==> config.mk <==
export PLATFORM = asap7
export DESIGN_NAME = ascon_perm_ctrl
export DESIGN_NICKNAME = d
export VERILOG_FILES = /design/src/rtl/ascon_pkg.sv /design/src/rtl/ascon_perm_ctrl_asconp.sv /design/src/rtl/ascon_perm_ctrl.sv
export SDC_FILE = /design/constraint.sdc
export NUM_CORES = 2
export LEC_CHECK = 0
export ABC_AREA = 1
export BUFFER_PORTS_ARGS = -buffer_cell BUFx4_ASAP7_75t_R
export CAP_MARGIN = 20
export CORE_ASPECT_RATIO = 2
export CORE_UTILIZATION = 54
export CORNER = BC
export CTS_BUF_LIST = BUFx8_ASAP7_75t_R
export CTS_CLUSTER_SIZE = 10
export DETAILED_ROUTE_END_ITERATION = 8
export GPL_TIMING_DRIVEN = 0
export HOLD_SLACK_MARGIN = 6.0
export MAX_ROUTING_LAYER = M5
export PLACE_DENSITY = 0.79
export SETUP_SLACK_MARGIN = 10.0
export SYNTH_ARGS = -nofsm -noshare
export SYNTH_HDL_FRONTEND = slang
export SYNTH_SLANG_ARGS = --single-unit
==> constraint.sdc <==
# times in ps, capacitances in fF
create_clock -name clk -period 240 [get_ports clk]
set_input_delay 24 -clock clk [delete_from_list [all_inputs] [get_ports clk]]
set_output_delay 24 -clock clk [all_outputs]
set_load 1 [all_outputs]
==> src/rtl/ascon_pkg.sv <==
// Shared types and constants for the Ascon permutation controller and round logic.
// No logic of its own; zero latency.
// No handshake; carries the types used by the valid/ready datapath.
package ascon_pkg;

  // Rounds computed per clock by asconp; the controller steps round_cnt by this.
  localparam int UROL = 1;
  // Round constants are indexed 0..11, so a count above this breaks them.
  localparam int MAX_ROUNDS = 12;

  typedef logic [3:0] round_cnt_t;

  typedef enum logic [1:0] {
    IDLE = 2'd0,
    RUN  = 2'd1,
    DONE = 2'd2
  } perm_fsm_t;

  // x0 occupies the most significant word.
  typedef struct packed {
    logic [63:0] x0;
    logic [63:0] x1;
    logic [63:0] x2;
    logic [63:0] x3;
    logic [63:0] x4;
  } ascon_state_t;

  function automatic logic [63:0] ror64(input logic [63:0] x, input int unsigned n);
    return (x >> n) | (x << (64 - n));
  endfunction

endpackage

==> src/rtl/ascon_perm_ctrl_asconp.sv <==
// Combinational Ascon-p: UROL rounds per pass, constant index = 0xC - round_cnt.
// Latency: zero cycles, purely combinational.
// Backpressure: none; the controller decides when the result is registered.
module asconp
  import ascon_pkg::*;
(
  input  ascon_state_t state_in,
  input  round_cnt_t   round_cnt,
  output ascon_state_t state_out
);

  function automatic ascon_state_t round_f(input ascon_state_t s, input logic [7:0] c);
    logic [63:0] x0, x1, x2, x3, x4;
    logic [63:0] t0, t1, t2, t3, t4;
    x0 = s.x0;
    x1 = s.x1;
    x2 = s.x2 ^ {56'd0, c};
    x3 = s.x3;
    x4 = s.x4;
    // Bitsliced 5-bit S-box
    x0 = x0 ^ x4;
    x4 = x4 ^ x3;
    x2 = x2 ^ x1;
    t0 = ~x0 & x1;
    t1 = ~x1 & x2;
    t2 = ~x2 & x3;
    t3 = ~x3 & x4;
    t4 = ~x4 & x0;
    x0 = x0 ^ t1;
    x1 = x1 ^ t2;
    x2 = x2 ^ t3;
    x3 = x3 ^ t4;
    x4 = x4 ^ t0;
    x1 = x1 ^ x0;
    x0 = x0 ^ x4;
    x3 = x3 ^ x2;
    x2 = ~x2;
    // Per-word linear diffusion
    return {x0 ^ ror64(x0, 19) ^ ror64(x0, 28),
            x1 ^ ror64(x1, 61) ^ ror64(x1, 39),
            x2 ^ ror64(x2, 1)  ^ ror64(x2, 6),
            x3 ^ ror64(x3, 10) ^ ror64(x3, 17),
            x4 ^ ror64(x4, 7)  ^ ror64(x4, 41)};
  endfunction

  ascon_state_t s_acc;
  round_cnt_t   idx;

  // Chain UROL rounds; a count of R selects the last R constants of p^12.
  always_comb begin
    s_acc = state_in;
    idx   = 4'hC - round_cnt;
    for (int k = 0; k < UROL; k++) begin
      idx   = 4'hC - round_cnt + 4'(k);
      s_acc = round_f(s_acc, {4'hF - idx, idx});
    end
    state_out = s_acc;
  end

endmodule

==> src/rtl/ascon_perm_ctrl.sv <==
// Owns the 320-bit Ascon state and iterates asconp to complete p^a or p^b.
// Latency: out_valid rises R/UROL cycles after the accept edge.
// Backpressure: result held in DONE until out_ready; in_ready follows out_ready there.
module ascon_perm_ctrl
  import ascon_pkg::*;
#(
  parameter int ROUNDS_A = 12,
  parameter int ROUNDS_B = 6
) (
  input  logic        clk,
  input  logic        rst_n,
  input  logic        in_valid,
  output logic        in_ready,
  input  logic        rounds_sel,
  input  logic [63:0] x0_i,
  input  logic [63:0] x1_i,
  input  logic [63:0] x2_i,
  input  logic [63:0] x3_i,
  input  logic [63:0] x4_i,
  output logic        out_valid,
  input  logic        out_ready,
  output logic [63:0] x0_o,
  output logic [63:0] x1_o,
  output logic [63:0] x2_o,
  output logic [63:0] x3_o,
  output logic [63:0] x4_o,
  output logic        busy
);

  if ((ROUNDS_A % UROL) != 0 || ROUNDS_A > MAX_ROUNDS || ROUNDS_A == 0) begin : g_bad_rounds_a
    $error("ROUNDS_A must be a nonzero multiple of UROL and at most 12");
  end
  if ((ROUNDS_B % UROL) != 0 || ROUNDS_B > MAX_ROUNDS || ROUNDS_B == 0) begin : g_bad_rounds_b
    $error("ROUNDS_B must be a nonzero multiple of UROL and at most 12");
  end

  perm_fsm_t    fsm_q;
  ascon_state_t state_q;
  ascon_state_t state_nxt;
  round_cnt_t   round_cnt_q;
  round_cnt_t   load_cnt;
  logic         out_valid_q;
  logic         busy_q;

  asconp u_asconp (
    .state_in  (state_q),
    .round_cnt (round_cnt_q),
    .state_out (state_nxt)
  );

  assign load_cnt  = rounds_sel ? round_cnt_t'(ROUNDS_B) : round_cnt_t'(ROUNDS_A);
  // Ready in DONE only when the result leaves this cycle, so a new job can overlap the handoff.
  assign in_ready  = (fsm_q == IDLE) || ((fsm_q == DONE) && out_ready);
  assign out_valid = out_valid_q;
  assign busy      = busy_q;
  assign x0_o      = state_q.x0;
  assign x1_o      = state_q.x1;
  assign x2_o      = state_q.x2;
  assign x3_o      = state_q.x3;
  assign x4_o      = state_q.x4;

  // Controller FSM with state register, round counter and registered status outputs.
  always_ff @(posedge clk or negedge rst_n) begin
    if (!rst_n) begin
      fsm_q       <= IDLE;
      state_q     <= '0;
      round_cnt_q <= '0;
      out_valid_q <= 1'b0;
      busy_q      <= 1'b0;
    end else begin
      case (fsm_q)
        IDLE: begin
          if (in_valid) begin
            state_q     <= {x0_i, x1_i, x2_i, x3_i, x4_i};
            round_cnt_q <= load_cnt;
            fsm_q       <= RUN;
            busy_q      <= 1'b1;
          end
        end
        RUN: begin
          state_q     <= state_nxt;
          round_cnt_q <= round_cnt_q - round_cnt_t'(UROL);
          if (round_cnt_q == round_cnt_t'(UROL)) begin
            fsm_q       <= DONE;
            busy_q      <= 1'b0;
            out_valid_q <= 1'b1;
          end
        end
        DONE: begin
          if (out_ready) begin
            out_valid_q <= 1'b0;
            if (in_valid) begin
              state_q     <= {x0_i, x1_i, x2_i, x3_i, x4_i};
              round_cnt_q <= load_cnt;
              fsm_q       <= RUN;
              busy_q      <= 1'b1;
            end else begin
              fsm_q <= IDLE;
            end
          end
        end
        default: begin
          fsm_q       <= IDLE;
          out_valid_q <= 1'b0;
          busy_q      <= 1'b0;
        end
      endcase
    end
  end

endmodule

==> results by stage <==
Clocking:
- The clock input transition at the sequential cells of the worst setup and hold paths is 14 ps.
- Clock tree synthesis found a total of 328 sinks.
- The buffer type at the clock tree root is BUFx8_ASAP7_75t_R.
- TritonCTS built the clock tree.
- The number of buffers inserted during clock tree synthesis is 40.
- The clock latency on the worst-skew pair is 73 ps.
- The number of H-tree levels is 2.
- The maximum number of buffers from clock root to sink is 3.

Final layout:
- The repair_antennas step left the layout with diodes totalling 0.
- Relative to the synthesized area, the layout overhead comes to 42.1%.
- Fill cells in the final layout number 3474.
- Leaving out fill and tap cells, the most frequent cell in the layout is BUFx2_ASAP7_75t_R.
- The fraction of the core area covered by cells at the end of the flow is 77.2%.
- In the final design database the tool counted 6187 nets.
- Cells with a size suffix above 1 make up 56.9% of the layout.
- Once layout is complete, the cells apart from fillers number 6193.
- In the layout the commonest cells are 860 x BUFx2_ASAP7_75t_R, 647 x BUFx4_ASAP7_75t_R, 619 x XOR2x2_ASAP7_75t_R, 452 x XNOR2x2_ASAP7_75t_R, 431 x AO21x1_ASAP7_75t_R.

Setup path:
- The cell count of the worst reg-to-reg path is 11.
- The setup slack of the most critical reg-to-reg path is -45 ps.
- The endpoint class of the critical path is a flop.
- The endpoint identified for the worst register-to-register timing path is x1_o[3].
- At the worst endpoint, the required time is 294 ps.
- STA classifies the critical path startpoint as a flop.
- The data arrival time of the worst path is 338 ps.
- Along the worst path, the maximum fanout reaches 7.
- In this run the critical register-to-register path is launched from round_cnt_q[0].
- The critical path class is reg2reg.

Yosys:
- The area share of fa/ha/maj cells after synthesis is 0%.
- The synthesized-area fraction occupied by and/or/nand/nor cells is 10.7%.
- Summing the areas of all compound-gate instances in the mapped netlist gives 23.3% of the synthesized area.
- The unique cell type count in the Yosys netlist is 32.
- Counting flops and latches in the post-synthesis netlist gives 328.
- Counting every instance in the synthesized netlist gives 3592.
- The sequential-to-total area share from yosys stat is 25.1%.
- After synthesis the cells add up to 495 um^2.
- The xor and xnor fraction of the mapped netlist area is 35.2%.
- Dividing the synthesized area by the synthesized cell count gives 0.138 um^2.
- The warning count from the yosys run is 1.
- After synthesis, the largest family of logic cells by area is XOR/XNOR gates.

STA:
- For the final database, setup skew stands at 6.40 ps.
- Measured against its own limit, the worst slew margin works out to -34.8%.
- The count of endpoints failing hold in the final timing report came to 0.
- Once routing completed, OpenROAD measured the worst setup slack at -44.7 ps.
- At the pin with the least slew margin, the transition time is 431 ps.
- The timing-limited maximum frequency is 3.51 GHz.
- Setup violations remaining at the end of the flow were counted as 146.
- The number of pins exceeding their max-slew limit in the final report is 128.
- The final critical path time including I/O delays and setup is 285 ps.
- Setup repair after global routing could not meet its margin everywhere.
- The total negative setup slack is -2673 ps.
- The final critical path takes up 119% of the cycle.

Drt:
- Wire segments on M3 add up to 10.5 mm in the final route.
- In this run, the number of DRC markers left after iteration 0 of detailed routing was 1162.
- After detailed routing, the number of remaining DRC violations is 0.
- The total wire length is 23.2 mm.
- The final route contains 50.2k vias.
- The wire length on M4 is 4.52 mm.
- Dividing the detail-routed via count by the number of cells gives 8.10.
- Dividing the detail-routed wire length by the instance count gives 3.74 um.
- The length of the first detailed-routing pass in iterations is 4.
- The detail route stage leaves a number of antenna-violating nets equal to 0.
- The routed length on M2 is 5.64 mm.

Place:
- The number of port buffers is 647.
- The number of cells in the design after placement is 4885.
- Before CTS, the worst setup slack after placement is -52.6 ps.
- The global placer's final weighted congestion is 0.896.
- The HPWL after detailed placement is 16.9 mm.

Global route:
- The pin count of the biggest net entering global routing is 108.
- The total overflow reported by the global router is 0.
- The first global-routing pass estimated 30.5 mm of wire.
- Global routing used 32.6% of the available tracks across all layers.
- The number of global-route vias before repair is 41.9k.

Run status:
- The checks that failed: max-slew violations, negative setup slack.
- The run finished, with violations left.

Floorplan:
- The vertical extent of the die is 44.8 um.
- The standard-cell row count is 158.
- The floorplan step defined a die boundary enclosing 0.00105 mm^2.
- The count of pins on the block boundary is 648.
- The initial cell density of the core is 54.4%.
- The total core area is 910 um^2.
- The floorplan step set the die width to 23.4 um.

Worst hold path:
- The worst hold path class is in2reg.
- The cell depth of the worst min-delay path is 5.
- The startpoint identified for the worst hold timing path is x1_i[55].
- The terminating pin of the worst hold path is x1_o[55].

Run:
- The reported max-cap violation count is 0.
## worst max-delay path by stage
stage / end / slack [ps] / depth (start not counted) / start
final: x1_o[3] / -45 / 11 / round_cnt_q[0]
after global routing: x1_o[28] / -51 / 11 / round_cnt_q[0]
after CTS: x1_o[28] / -38 / 11 / round_cnt_q[0]
after detailed placement: x3_o[6] / -53 / 8 / fsm_q[1]
after global placement: x0_o[3] / -53 / 1 / rst_n
after floorplan: x0_o[43] / -23 / 10 / round_cnt_q[0]
## logic make-up after synthesis
logic type | Yosys count
flops | 328
xor+xnor | 1085
simple gates | 590
other cells | 1
buf+inv | 520
compound gates | 1068
## timing repair
item / 4_1_cts / 5_1_grt
gates cloned: 0 / 2
hold buffers: 802 / 0
setup buffers: 326 / 124
endpoints found under the setup margin: 328 / 327
resized for setup: 156 / 132
pin swaps: 316 / 251
hold endpoints to repair: 418 / 0
## critical path, cell delays in order (launching register included)
cell and delay [ps]:
DFFASRHQNx1_ASAP7_75t_R 43, BUFx12_ASAP7_75t_R 22, AOI21x1_ASAP7_75t_R 18, XOR2x2_ASAP7_75t_R 36, BUFx3_ASAP7_75t_R 17, XOR2x2_ASAP7_75t_R 25, AOI21x1_ASAP7_75t_R 11, AND2x2_ASAP7_75t_R 22
NOR2x2_ASAP7_75t_R 15, XOR2x2_ASAP7_75t_R 29, NOR2x1_ASAP7_75t_R 11, OAI21x1_ASAP7_75t_R 12
## final cells by class
cell class / count / area [um^2] / area share (%)
Clock inverter: 13 / 0.685 / 0.0975
Buffer: 146 / 15.2 / 2.16
Clock buffer: 44 / 7.70 / 1.10
Tap cell: 316 / 9.21 / 1.31
Multi-Input combinational cell: 2743 / 346 / 49.2
Tie cell: 328 / 14.3 / 2.04
Inverter: 374 / 16.7 / 2.38
Sequential cell: 328 / 124 / 17.7
Timing Repair Buffer: 1901 / 169 / 24.0
## state kept, by name (all words and copies together), names as in the netlist
register,count
busy,1
fsm_q,2
out_valid,1
round_cnt_q,4
x0_o,64
x1_o,64
x2_o,64
x3_o,64
x4_o,64
## stage by stage
step                      hold slack, ps  cell area (um^2)
final                               5.22               703
after global placement              43.6               584
after floorplan                     7.10               509
after detailed placement            29.6               586
after CTS                           6.00               687
after global routing                6.18               703
## layer usage
metal	track usage (%)	part of all wire (%)	up-vias
M2	49.1	24	26400
M5	15.6	11	0
M6	-	0	0
M3	48.9	46	6923
M7	-	0	-
M4	10.4	20	1125
M1	-	-	15800
## synth_stat cells, drive strengths merged
library cell  number  area share (%)
AND2              34            0.60
NAND2            249             4.5
OA21              54             1.1
OAI22             51             1.5
AO22             165             4.4
INV              374             3.3
OR3                1           0.018
AO21             432             7.6
AND4               1           0.021
XNOR2            453              15
OAI21            191             4.5
NOR3               3           0.097
NOR2             289             5.1
OR2                1           0.018
TIEHI              1          0.0088
AOI22              1           0.029
AO32               1           0.024
BUF              146             2.3
NAND3             11            0.36
DFFASRHQN        328              25
XOR2             632              21
AOI21            173             4.1
AND3               1           0.018
Power is not shown: default switching activity piles up to over one toggle a cycle in this logic, so the estimate is an artifact.
